## src/rtl/combo_pipe.sv

```systemverilog
// Four-operand bitwise function unit with a LATENCY-deep valid/ready pipeline.
// Define COMBO_SWEEP_EN to add the on-chip truth-table sweep engine and its ports.
module combo_pipe #(
  parameter int WIDTH   = 4,
  parameter int LATENCY = 2
) (
  input  logic             clk,
  input  logic             rst,
  input  logic             in_valid,
  output logic             in_ready,
  input  logic [1:0]       mode,
  input  logic [WIDTH-1:0] a,
  input  logic [WIDTH-1:0] b,
  input  logic [WIDTH-1:0] c,
  input  logic [WIDTH-1:0] d,
  output logic             out_valid,
  input  logic             out_ready,
  output logic [WIDTH-1:0] o
`ifdef COMBO_SWEEP_EN
  ,
  input  logic             sweep_start,
  output logic             sweep_done,
  output logic [15:0]      truth,
  output logic             lane_mismatch
`endif
);

  function automatic logic [WIDTH-1:0] f_combo(input logic [1:0] m,
                                               input logic [WIDTH-1:0] fa,
                                               input logic [WIDTH-1:0] fb,
                                               input logic [WIDTH-1:0] fc,
                                               input logic [WIDTH-1:0] fd);
    case (m)
      2'd0:    f_combo = ~((fa & fb) | (fc ^ fd));
      2'd1:    f_combo = (fa & fb) | (fc ^ fd);
      2'd2:    f_combo = (fa | fb) & ~(fc ^ fd);
      default: f_combo = fa ^ fb ^ fc ^ fd;
    endcase
  endfunction

  logic [WIDTH-1:0] r_data [LATENCY];
  logic [LATENCY-1:0] r_v;

  logic             w_en;
  logic             w_load_v;
  logic [1:0]       w_mode;
  logic [WIDTH-1:0] w_a, w_b, w_c, w_d;
  logic [WIDTH-1:0] w_f;

`ifdef COMBO_SWEEP_EN
  typedef enum logic [1:0] {S_IDLE, S_RUN, S_DRAIN, S_DONE} state_t;

  state_t       r_state, w_state_nxt;
  logic [3:0]   r_cnt;
  logic [1:0]   r_mode;
  logic [LATENCY-1:0] r_tag;
  logic [3:0]   r_idx [LATENCY];
  logic         w_issue;
  logic         w_sweep_last;
  logic         w_start_ok;

  // Sweep beats leaving the last stage are absorbed here, so they never stall.
  assign w_sweep_last = r_v[LATENCY-1] & r_tag[LATENCY-1];
  assign w_en         = ~r_v[LATENCY-1] | out_ready | w_sweep_last;
  assign w_issue      = (r_state == S_RUN);
  assign w_start_ok   = (r_state == S_IDLE) & sweep_start & (r_v == '0);
  assign in_ready     = w_en & ~rst & (r_state == S_IDLE);
  assign out_valid    = r_v[LATENCY-1] & ~r_tag[LATENCY-1];
  assign sweep_done   = (r_state == S_DONE);

  assign w_mode = w_issue ? r_mode : mode;
  assign w_a    = w_issue ? {WIDTH{r_cnt[3]}} : a;
  assign w_b    = w_issue ? {WIDTH{r_cnt[2]}} : b;
  assign w_c    = w_issue ? {WIDTH{r_cnt[1]}} : c;
  assign w_d    = w_issue ? {WIDTH{r_cnt[0]}} : d;
  assign w_load_v = (in_valid & in_ready) | w_issue;

  always_comb begin
    w_state_nxt = r_state;
    case (r_state)
      S_IDLE:  if (w_start_ok) w_state_nxt = S_RUN;
      S_RUN:   if (w_en && r_cnt == 4'hF) w_state_nxt = S_DRAIN;
      S_DRAIN: if (w_sweep_last && r_idx[LATENCY-1] == 4'hF) w_state_nxt = S_DONE;
      default: w_state_nxt = S_IDLE;
    endcase
  end

  always_ff @(posedge clk) begin
    if (rst) begin
      r_state       <= S_IDLE;
      r_cnt         <= 4'd0;
      r_mode        <= 2'd0;
      truth         <= 16'd0;
      lane_mismatch <= 1'b0;
    end else begin
      r_state <= w_state_nxt;
      if (w_start_ok) begin
        r_mode        <= mode;
        r_cnt         <= 4'd0;
        truth         <= 16'd0;
        lane_mismatch <= 1'b0;
      end
      if (w_issue && w_en) r_cnt <= r_cnt + 4'd1;
      if (w_sweep_last) begin
        truth[r_idx[LATENCY-1]] <= r_data[LATENCY-1][0];
        if (r_data[LATENCY-1] != {WIDTH{r_data[LATENCY-1][0]}}) lane_mismatch <= 1'b1;
      end
    end
  end

  always_ff @(posedge clk) begin
    if (rst) begin
      r_tag <= '0;
      for (int k = 0; k < LATENCY; k++) r_idx[k] <= 4'd0;
    end else if (w_en) begin
      r_tag[0] <= w_issue;
      r_idx[0] <= r_cnt;
      for (int k = 1; k < LATENCY; k++) begin
        r_tag[k] <= r_tag[k-1];
        r_idx[k] <= r_idx[k-1];
      end
    end
  end
`else
  assign w_en      = ~r_v[LATENCY-1] | out_ready;
  assign in_ready  = w_en & ~rst;
  assign out_valid = r_v[LATENCY-1];
  assign w_mode    = mode;
  assign w_a       = a;
  assign w_b       = b;
  assign w_c       = c;
  assign w_d       = d;
  assign w_load_v  = in_valid & in_ready;
`endif

  assign w_f = f_combo(w_mode, w_a, w_b, w_c, w_d);
  assign o   = r_data[LATENCY-1];

  // Stage 0 captures the function result; later stages shift under the shared enable.
  always_ff @(posedge clk) begin
    if (rst) begin
      r_v <= '0;
      for (int k = 0; k < LATENCY; k++) r_data[k] <= '0;
    end else if (w_en) begin
      r_v[0]    <= w_load_v;
      r_data[0] <= w_f;
      for (int k = 1; k < LATENCY; k++) begin
        r_v[k]    <= r_v[k-1];
        r_data[k] <= r_data[k-1];
      end
    end
  end

endmodule
```

## config.mk

```make
export PLATFORM = asap7
export DESIGN_NAME = combo_pipe
export DESIGN_NICKNAME = d
export VERILOG_FILES = /design/src/rtl/combo_pipe.sv
export SDC_FILE = /design/constraint.sdc
export NUM_CORES = 1
export LEC_CHECK = 0
export BUFFER_PORTS_ARGS = -buffer_cell BUFx2_ASAP7_75t_R
export CAP_MARGIN = 20
export CORE_MARGIN = 1.5
export CORE_UTILIZATION = 45
export CORNER = BC
export CTS_BUF_LIST = BUFx16f_ASAP7_75t_R
export DETAILED_ROUTE_END_ITERATION = 12
export PLACE_DENSITY = 0.73
export SYNTH_ARGS = -nofsm -noshare
export SYNTH_HDL_FRONTEND = slang
export SYNTH_SLANG_ARGS = --single-unit
```

## constraint.sdc

```tcl
# times in ps, capacitances in fF
create_clock -name clk -period 180 [get_ports clk]
set_input_delay 18 -clock clk [delete_from_list [all_inputs] [get_ports clk]]
set_output_delay 18 -clock clk [all_outputs]
set_load 1 [all_outputs]
```

## asap7_excerpts/config.mk

```make
# Some lines of asap7/config.mk
# A value set with ?= is a default, which the design's own settings replace.
export DONT_USE_CELLS          = *x1p*_ASAP7* *xp*_ASAP7*
export DONT_USE_CELLS          += SDF* ICG*
export MIN_ROUTING_LAYER       ?= M2
export MIN_CLK_ROUTING_LAYER   ?= M4
export MAX_ROUTING_LAYER       ?= M7
```

## asap7_excerpts/tech.lef

```lef
# Some lines of asap7/lef/asap7_tech_1x_201209.lef
LAYER M2
  TYPE ROUTING ;
  DIRECTION HORIZONTAL ;
  WIDTH 0.018 ;
  PITCH 0.045 0.036 ;
END M2
LAYER M3
  TYPE ROUTING ;
  DIRECTION VERTICAL ;
  PITCH 0.036 ;
  WIDTH 0.018 ;
END M3
LAYER M4
  TYPE ROUTING ;
  DIRECTION HORIZONTAL ;
  PITCH 0.048 ;
  WIDTH 0.024 ;
END M4
LAYER M5
  TYPE ROUTING ;
  DIRECTION VERTICAL ;
  PITCH 0.048 ;
  WIDTH 0.024 ;
END M5
LAYER M6
  TYPE ROUTING ;
  DIRECTION HORIZONTAL ;
  PITCH 0.064 ;
  WIDTH 0.032 ;
END M6
LAYER M7
  TYPE ROUTING ;
  DIRECTION VERTICAL ;
  PITCH 0.064 ;
  WIDTH 0.032 ;
  TYPE ROUTING ;
  DIRECTION VERTICAL ;
END M7
# Some lines of asap7/lef/asap7sc7p5t_28_R_1x_220121a.lef
SITE asap7sc7p5t
  CLASS CORE ;
  SIZE 0.054 BY 0.270 ;
END asap7sc7p5t
```

## asap7_excerpts/setRC.tcl

```tcl
# Some lines of asap7/setRC.tcl
# Resistance in kohm and capacitance in fF, per um of wire. Final timing uses extracted values instead.
set_layer_rc -layer M2 -resistance 4.62311E-02 -capacitance 1.84542E-01
set_layer_rc -layer M3 -resistance 3.63251E-02 -capacitance 1.53955E-01
set_layer_rc -layer M4 -resistance 2.03083E-02 -capacitance 1.89434E-01
set_layer_rc -layer M5 -resistance 1.93005E-02 -capacitance 1.71593E-01
set_layer_rc -layer M6 -resistance 1.18619E-02 -capacitance 1.76146E-01
set_layer_rc -layer M7 -resistance 1.25311E-02 -capacitance 1.47030E-01
set_wire_rc -signal -resistance 3.23151E-02 -capacitance 1.73323E-01
set_wire_rc -clock -resistance 5.13971E-02 -capacitance 1.44549E-01
```

## asap7_excerpts/cells.lib

```liberty
/* An excerpt, not the whole library; the values are those that the flow read. It holds, for a
   selection of cell families, the type with the most total area after synthesis of run 1. It also
   covers part of the worst setup path after layout of run 1. Delay tables are given for some arcs
   of that path. All files have the units and conditions of the first. Everything else is left out.
   */
/* asap7/lib/NLDM/asap7sc7p5t_AO_RVT_FF_nldm_211120.lib.gz */
library (asap7sc7p5t_AO_RVT_FF_nldm_211120) {
  delay_model : table_lookup;
  capacitive_load_unit (1,ff);
  leakage_power_unit : "1pW";
  time_unit : "1ps";
  voltage_unit : "1V";
  nom_temperature : 0;
  nom_voltage : 0.77;
  operating_conditions (PVT_0P77V_0C) {
    process : 1;
    temperature : 0;
    voltage : 0.77;
  }
  cell (AO21x1_ASAP7_75t_R) {
    area : 0.08748;
    leakage_power () {
      value : 82.0151;
    }
    pin (Y) {
      direction : output;
      function : "(A1 * A2) + (B)";
    }
    pin (A1) {
      direction : input;
      capacitance : 0.620008;
      rise_capacitance : 0.620008;
      fall_capacitance : 0.611597;
    }
    pin (A2) {
      direction : input;
      capacitance : 0.634173;
      rise_capacitance : 0.634173;
      fall_capacitance : 0.634001;
    }
    pin (B) {
      direction : input;
      capacitance : 0.634463;
      rise_capacitance : 0.626818;
      fall_capacitance : 0.634463;
    }
  }
}
/* asap7/lib/NLDM/asap7sc7p5t_INVBUF_RVT_FF_nldm_220122.lib.gz */
library (asap7sc7p5t_INVBUF_RVT_FF_nldm_211120) {
  cell (INVx1_ASAP7_75t_R) {
    area : 0.04374;
    leakage_power () {
      value : 32.6162;
    }
    pin (Y) {
      direction : output;
      function : "!A";
    }
    pin (A) {
      direction : input;
      capacitance : 0.683716;
      rise_capacitance : 0.683678;
      fall_capacitance : 0.683716;
    }
  }
}
/* asap7/lib/NLDM/asap7sc7p5t_OA_RVT_FF_nldm_211120.lib.gz */
library (asap7sc7p5t_OA_RVT_FF_nldm_211120) {
  cell (OAI22x1_ASAP7_75t_R) {
    area : 0.1458;
    leakage_power () {
      value : 120.078;
    }
    pin (Y) {
      direction : output;
      function : "(!A1 * !A2) + (!B1 * !B2)";
    }
    pin (A1) {
      direction : input;
      capacitance : 1.19764;
      rise_capacitance : 1.18129;
      fall_capacitance : 1.19764;
    }
    pin (A2) {
      direction : input;
      capacitance : 1.33519;
      rise_capacitance : 1.33519;
      fall_capacitance : 1.33423;
    }
    pin (B1) {
      direction : input;
      capacitance : 1.10439;
      rise_capacitance : 1.10301;
      fall_capacitance : 1.10439;
    }
    pin (B2) {
      direction : input;
      capacitance : 1.24926;
      rise_capacitance : 1.24926;
      fall_capacitance : 1.23281;
    }
  }
}
/* asap7/lib/NLDM/asap7sc7p5t_SIMPLE_RVT_FF_nldm_211120.lib.gz */
library (asap7sc7p5t_SIMPLE_RVT_FF_nldm_250407) {
  lu_table_template (delay_template_7x7) {
    variable_1 : input_net_transition;
    variable_2 : total_output_net_capacitance;
  }
  cell (NOR2x1_ASAP7_75t_R) {
    area : 0.08748;
    pin (Y) {
      direction : output;
      function : "(!A * !B)";
      timing () {
        related_pin : "A";
        timing_sense : negative_unate;
        timing_type : combinational;
        cell_fall (delay_template_7x7) {
          index_1 ("5, 10, 20, 40, 80, 160, 320");
          index_2 ("0.72, 1.44, 2.88, 5.76, 11.52, 23.04, 46.08");
          values ( \
            "6.96654, 8.75091, 12.1944, 18.948, 32.341, 59.0431, 112.399", \
            "8.47459, 10.2766, 13.7406, 20.5226, 33.9263, 60.629, 113.963", \
            "10.7685, 13.0528, 16.8839, 23.7075, 37.1277, 63.8568, 117.242", \
            "13.8616, 16.8677, 21.8466, 29.9675, 43.6113, 70.3589, 123.718", \
            "18.0619, 21.9238, 28.4973, 39.1519, 55.9191, 83.3349, 136.721", \
            "23.8376, 28.8276, 37.3514, 51.4132, 73.4674, 107.691, 162.808", \
            "31.9482, 38.4618, 49.5851, 67.7862, 96.8577, 141.957, 211.3" \
          );
        }
      }
    }
    pin (A) {
      direction : input;
      capacitance : 1.08944;
      rise_capacitance : 1.05275;
      fall_capacitance : 1.08944;
    }
    pin (B) {
      direction : input;
      capacitance : 1.10419;
      rise_capacitance : 1.10419;
      fall_capacitance : 1.10223;
    }
  }
  cell (XNOR2x2_ASAP7_75t_R) {
    area : 0.16038;
    cell_leakage_power : 154.365;
    leakage_power () {
      value : 154.365;
    }
    pin (Y) {
      direction : output;
      function : "(A * B) + (!A * !B)";
    }
    pin (A) {
      direction : input;
      capacitance : 1.08224;
      rise_capacitance : 1.07583;
      fall_capacitance : 1.08224;
    }
    pin (B) {
      direction : input;
      capacitance : 1.01434;
      rise_capacitance : 1.01434;
      fall_capacitance : 0.918217;
    }
  }
}
/* asap7/lib/NLDM/asap7sc7p5t_SEQ_RVT_FF_nldm_220123.lib */
library (asap7sc7p5t_SEQ_RVT_FF_nldm_220123) {
  lu_table_template (delay_template_7x7) {
    variable_1 : input_net_transition;
    variable_2 : total_output_net_capacitance;
  }
  cell (DFFHQNx1_ASAP7_75t_R) {
    area : 0.2916;
    leakage_power () {
      value : 150.698;
    }
    pin (QN) {
      direction : output;
      function : "IQN";
      timing () {
        related_pin : "CLK";
        timing_sense : non_unate;
        timing_type : rising_edge;
        cell_rise (delay_template_7x7) {
          index_1 ("5, 10, 20, 40, 80, 160, 320");
          index_2 ("0.72, 1.44, 2.88, 5.76, 11.52, 23.04, 46.08");
          values ( \
            "33.7549, 37.0862, 42.5329, 51.6495, 67.6078, 98.0141, 158.312", \
            "35.3278, 38.6193, 44.0722, 53.2093, 69.1807, 99.5755, 159.863", \
            "37.8917, 41.225, 46.6707, 55.7888, 71.7458, 102.15, 162.447", \
            "41.5975, 44.9369, 50.3807, 59.4977, 75.4545, 105.863, 166.15", \
            "46.4214, 49.7606, 55.2055, 64.3239, 80.2705, 110.691, 170.977", \
            "52.6827, 56.0193, 61.4665, 70.5944, 86.5556, 116.977, 177.287", \
            "60.1412, 63.481, 68.9239, 78.0464, 94.0076, 124.42, 184.711" \
          );
        }
      }
    }
    pin (CLK) {
      direction : input;
      capacitance : 0.52201;
      rise_capacitance : 0.517449;
      fall_capacitance : 0.52201;
    }
    pin (D) {
      direction : input;
      capacitance : 0.62135;
      rise_capacitance : 0.62135;
      fall_capacitance : 0.619256;
    }
    ff (IQN,IQNN) {
      clocked_on : "CLK";
      next_state : "!D";
    }
  }
}
```

# The excerpt's cells in the synthesized netlist of run 1
[synth_cell_usage] lib_cell="DFFHQNx1" n=10 area_um2=2.916
[synth_cell_usage] lib_cell="OAI22x1" n=8 area_um2=1.166
[synth_cell_usage] lib_cell="AO21x1" n=9 area_um2=0.787
[synth_cell_usage] lib_cell="XNOR2x2" n=4 area_um2=0.642
[synth_cell_usage] lib_cell="INVx1" n=11 area_um2=0.481
[synth_cell_usage] lib_cell="NOR2x1" n=2 area_um2=0.175
[synth_cell_usage] lib_cell="types not in the excerpt (11)" n=37 area_um2=3.980
[synth_cell_usage] lib_cell="all cells" n=81 area_um2=10.148

# Worst setup path after layout of run 1, arc by arc
# With extracted wires. A load is pins plus wire; the timer also models wire resistance, so a delay can differ from the table's value at that load.
[layout_launch] kind="reg2out" launch_clock_arrival_ps=26.6
[layout_path_arcs] lib_cell="DFFHQNx1" pins="CLK -> QN" edges="rise -> rise" wire_delay_in_ps=0.0 input_slew_ps=5.9 fanout=3 load_fF=2.49 cell_delay_ps=41.3 t_out_ps=67.9
[layout_path_arcs] lib_cell="NOR2x1" pins="A -> Y" edges="rise -> fall" wire_delay_in_ps=0.1 input_slew_ps=23.8 fanout=1 load_fF=0.59 cell_delay_ps=10.9 t_out_ps=79.0
[layout_path_arcs] lib_cell="OR2x2" pins="B -> Y" edges="fall -> fall" wire_delay_in_ps=0.0 input_slew_ps=11.2 fanout=9 load_fF=10.27 cell_delay_ps=29.8 t_out_ps=108.8
[layout_path_arcs] lib_cell="INVx2" pins="A -> Y" edges="fall -> rise" wire_delay_in_ps=0.6 input_slew_ps=31.4 fanout=2 load_fF=1.35 cell_delay_ps=9.6 t_out_ps=118.9
[layout_path_arcs] lib_cell="BUFx2" pins="A -> Y" edges="rise -> rise" wire_delay_in_ps=0.1 input_slew_ps=11.2 fanout=1 load_fF=1.20 cell_delay_ps=14.3 t_out_ps=133.3
[layout_capture] t_arrival_ps=133.4 required_time_ps=162.0 slack_ps=28.6

==> flow_summary.yaml, run 1 <==
worst_setup_path:
  slowest_stage: "DFFHQNx1"
  crit_required_ps: 162
  reg2regPathDepth: 4
  crit_path_cell_trace: "NOR2x1, OR2x2, INVx2, BUFx2"
  cp_max_fo: 9
  worst-setup-path-type: "reg -> out"
  r2r-end: "r_data[0][1]"
  rrSetupSlack_ps: 46
  cpPeakStageDelay_ps: 41
  critical_path_buf_inv_count: 2
  end_kind: "output pin"
  reg2reg_from: "r_v[1]"
  cp_data_arrival_time_ps: 133
  crit_family: "flip-flops"
  cp-start-kind: "flop"
clocking:
  cts_resized: 0
  cts-buffers-inserted: 3
  htreeDepth: 1
  cts_hold_buf: 0
  clk_pin_slew_ps: 6
  root_buffer: "BUFx16f"
  insertion_delay_ps: 27
  cts_setup_buffers: 0
  cts.path.max_buffers: 2
  cts_tree: "done"
  clock_sinks: 10
logic_synthesis:
  synth_fp_nets: 103
  synth_top_area_share: 0.2874
  yosysTopAreaCell: "DFFHQNx1"
  yosysSeqAreaShare: 0.2874
  syn-mean-instance-area_sq_um: 0.1253
  syn_area_sq_um: 10.15
  ys.warnings.count: 1
  ys_ff_latch: 10
  netlist_instances: 81
  synth_cell_type_count: 17
  synth.area.top_cells: "DFFHQNx1, OAI22x1, OAI21x1, AO21x1, XNOR2x2"
global_routing:
  grt_usage: 0.03868
  grt-ovfl-total: 0
  grt_max_degree: 11
  grt_pass1_vias: 762
  grt_pass1_wl_um: 299
drt:
  finalWirelength_um: 168
  vias: 723
  drtIter0Drc: 9
  dr.pass1.iters: 2
  viasPerCell: 5.239
  drc: 0
  wire_per_inst_um: 1.217
  antenna_left: 0
layout:
  postLayoutCellArea_sq_um: 13.44
  utilization: 0.6234
  fin_cells: 138
  layout-drive-gt1-share: 0.4423
  num_antenna_cells: 0
  layout_common_cells: "BUFx2, INVx1, DFFHQNx1, AO21x1, OAI21x1"
  fin_nets: 128
  area_growth_pct: 32.47
  mostFrequentLayoutCell: "BUFx2"
die:
  coreArea_sq_um: 21.56
  initial_core_util: 0.4706
  row_count: 17
  io_pins: 28
  die_w_um: 7.748
  die_area_sq_um: 60.03
  die_y_um: 7.748
timing:
  hold_violations: 0
  min_period_ps: 151.4
  max_freq_mhz: 6604
  tns_ps: 0
  skew_ps: 0.7249
  grt_setup_unrepaired: "no"
  drv_slew: 0
  hold_slack_ps: 0.7453
  setup_viol: 0
  period_share: 0.8413
  relSlewSlack: 0.7375
  tightest_slew_ps: 84.01
worst_hold_path:
  hold_path_startpoint: "rst"
  hold_path_depth: 2
  hold_path.class: "in -> reg"
  hold_end: "r_v[1]"
place:
  dp.cells: 135
  dp_hpwl_um: 151.4
  placed_cell_area_sq_um: 12.48
  gp_congestion: 0.4642
  io_buffers: 27
power:
  p_leak_nw: 7.674
  vdd_ir_drop_max_v: 0.01236
  p_per_area_nw_per_um2: 26880
status:
  outcome: "finished, final reports clean"
flow_run:
  cap_viol_max_count: 0
[layer usage]
layer,wire [um],global-route usage,share of wire,vias up
M1,-,-,-,320
M2,67,0.07834,0.40,345
M3,63,0.06207,0.38,45
M4,18,0.01190,0.11,13
M5,18,0.04128,0.11,0
M6,0,0,0,0
M7,0,0,0,-
[logic make-up (layout without fill, tap and decap cells)]
family | Yosys count | count (layout) | share of synthesized area
AO/OA/AOI/OAI | 30 | 30 | 0.3534
buffers and inverters | 20 | 43 | 0.1207
AND/OR/NAND/NOR | 13 | 13 | 0.1121
flip-flops | 10 | 10 | 0.2874
XOR/XNOR | 8 | 8 | 0.1264
[cell type report]
| cell class | count | area [sq um] |
|---|---|---|
| Inverter | 13 | 0.5978 |
| Sequential cell | 10 | 2.916 |
| Clock buffer | 3 | 0.9623 |
| Tap cell | 34 | 0.9914 |
| Timing Repair Buffer | 27 | 1.968 |
| Fill cell | 123 | 8.121 |
| Multi-Input combinational cell | 51 | 6.007 |
[worst max-delay path by stage]
| stage | from | end | cells past startpoint |
|---|---|---|---|
| after floorplan | r_v[1] | r_data[0][3] | 5 |
| after global placement | r_v[1] | r_v[0] | 3 |
| after detailed placement | r_v[1] | r_v[0] | 3 |
| after CTS | r_v[1] | in_ready | 4 |
| after global routing | r_v[1] | in_ready | 4 |
| final | r_v[1] | in_ready | 4 |
[metrics by stage]
| step | total power, W | setup WS [ps] |
|---|---|---|
| after detailed placement | 0.0001724 | 43.62 |
| after global routing | 0.0003704 | 24.08 |
| after floorplan | 0.0001553 | 49.57 |
| after CTS | 0.0003630 | 28.19 |
| final | 0.0003613 | 28.57 |
| after global placement | 0.0001715 | 44.91 |
[sequential cells by signal, summed over array words and instances, names as in the netlist]
register	flops
r_data	8
r_v	2
[cell usage after synthesis]
library cell	count
AND3x1	4
OR2x2	2
BUFx6f	1
XNOR2x2	4
OR3x1	1
XOR2x2	4
AO221x1	4
BUFx4f	1
DFFHQNx1	10
AO21x1	9
NOR2x1	2
INVx2	2
AND2x2	4
OAI21x1	9
INVx1	11
OAI22x1	8
BUFx2	5
[power breakdown]
part           internal (W)  leakage (nW)   total, W  switching (W)
logic             0.0000382          5.08  0.0000684      0.0000302
registers         0.0000954          1.61   0.000102     0.00000666
clock network      0.000151         0.978   0.000191      0.0000394
No activity file was read; power rests on OpenSTA's default activity.
==> run 2, diff against run 1 <==
Clock period 180 ps to 140 ps, I/O delays scaled along.
==> run 2 against run 1 <==
Compared with the run above:
- design area rose by 3.6%
- wire length up 9.5%
- non-clock buffer count up 5
- critical path depth unchanged
- via count is 0.83% higher
- clock skew barely moved
- sequential share of layout area shrank 0.75 points
- critical path type unchanged
- largest cell class unchanged
==> flow_summary.yaml, run 2 (synthesis gave the netlist of run 1 again) <==
die:
  coreArea_sq_um: 21.56
  die_y_um: 7.748
  die_w_um: 7.748
  row_count: 17
  io_pins: 28
  initial_core_util: 0.4706
  die_area_sq_um: 60.03
place:
  dp_hpwl_um: 156.7
  gp_congestion: 0.4656
  io_buffers: 27
drt:
  wl_m2_um: 63
  finalWirelength_um: 184
  top_layer_used: "M5"
  dr.pass1.iters: 2
  drc: 0
  vias: 729
  antenna_left: 0
  drtIter0Drc: 9
  wire_per_inst_um: 1.287
  m4_length_um: 25
  dr_wl_m3_um: 78
  viasPerCell: 5.098
timing:
  hold_violations: 0
  max_freq_mhz: 7575
  relSlewSlack: 0.8719
  min_period_ps: 132.0
  tightest_slew_ps: 40.99
  grt_setup_unrepaired: "no"
  period_share: 0.9429
  drv_slew: 0
  skew_ps: 0.7553
  tns_ps: 0
  setup_viol: 0
status:
  outcome: "finished, final reports clean"
worst_setup_path:
  cp-start-kind: "flop"
  end_kind: "output pin"
  cp_data_arrival_time_ps: 118
  cp_max_fo: 2
  slowest_stage: "DFFHQNx1"
  worst-setup-path-type: "reg -> out"
  reg2regPathDepth: 5
  crit_required_ps: 126
  crit_path_cell_trace: "NOR2x1, OR2x2, INVx2, BUFx2"
  cpPeakStageDelay_ps: 40
  rrSetupSlack_ps: 8
layout:
  layout-drive-gt1-share: 0.4679
  top_regs: "r_data (8), r_v (2)"
  largest_reg_flops: 8
  area_growth_pct: 37.21
  regArea_sq_um: 2.916
  multiInputGateArea_sq_um: 6.007
  fin_nets: 133
  mostFrequentLayoutCell: "BUFx2"
  fillers: 116
  layout_common_cells: "BUFx2, INVx1, DFFHQNx1, AO21x1, OAI21x1"
  num_antenna_cells: 0
  utilization: 0.6457
  top_register: "r_data"
clocking:
  cts_resized: 0
  htreeDepth: 1
  clock_sinks: 10
  cts_tree: "done"
  cts.path.max_buffers: 2
  root_buffer: "BUFx16f"
  cts-buffers-inserted: 3
  clk_pin_slew_ps: 6
  insertion_delay_ps: 27
global_routing:
  grt_pass1_wl_um: 312
  grt-ovfl-total: 0
  grt_max_degree: 11
  grt_pass1_vias: 760
  grt_usage: 0.04060
power:
  p_per_area_nw_per_um2: 33700
  vdd_ir_drop_max_v: 0.01335
  p_leak_nw: 8.181
worst_hold_path:
  hold_path_depth: 2
  hold_path.class: "in -> reg"
flow_run:
  cap_viol_max_count: 0
[run 2: layer usage]
layer,vias to the layer above,track usage
M7,-,0
M4,11,0.02309
M3,32,0.07427
M5,0,0.03701
M2,356,0.06785
M6,0,0
M1,330,-
[run 2: area by class of cell]
| class | count | area share |
|---|---|---|
| Timing Repair Buffer | 32 | 0.1759 |
| Clock buffer | 3 | 0.06911 |
| Sequential cell | 10 | 0.2094 |
| Inverter | 13 | 0.04293 |
| Multi-Input combinational cell | 51 | 0.4314 |
| Tap cell | 34 | 0.07120 |
[run 2: what timing repair did]
item                                    in CTS  in global routing
setup buffers                                1                  1
hold buffers                                 1                  0
endpoints found under the setup margin       1                  1
endpoints found under the hold margin        1                  0
pin swaps                                    0                  1
[run 2: worst paths after layout]
path	start	end
worst max-delay path	r_v[1]	in_ready
worst min-delay path	in_valid	r_v[0]
worst max register to register	r_v[1]	r_data[0][1]
worst min register to register	r_data[0][4]	r_data[0][4]
[run 2: power breakdown]
part | total (W) | internal, W | switching, W
logic | 0.0000937 | 0.0000532 | 0.0000405
registers | 0.000131 | 0.000123 | 0.00000857
clock network | 0.000244 | 0.000195 | 0.0000496
total | 0.000469 | 0.000371 | 0.0000986
[run 2: through the flow]
step | instances | hold WS, ps | area, sq um | setup slack (ps) | power, W
after CTS | 142 | 2.036 | 13.78 | 1.477 | 0.0004697
after detailed placement | 137 | 25.20 | 12.66 | 13.96 | 0.0002231
after floorplan | 81 | 10.31 | 10.15 | 9.566 | 0.0001997
after global routing | 143 | 3.070 | 13.92 | 3.770 | 0.0004791
after global placement | 137 | 24.99 | 12.66 | 16.47 | 0.0002220
final | 143 | 2.482 | 13.92 | 7.995 | 0.0004692
[run 2: critical path: cells and delay by family, from the launching register on]
kind | cells | cell delay [ps]
DFF | 1 | 40
and+or+nand+nor | 2 | 31
buffers and inverters | 2 | 20
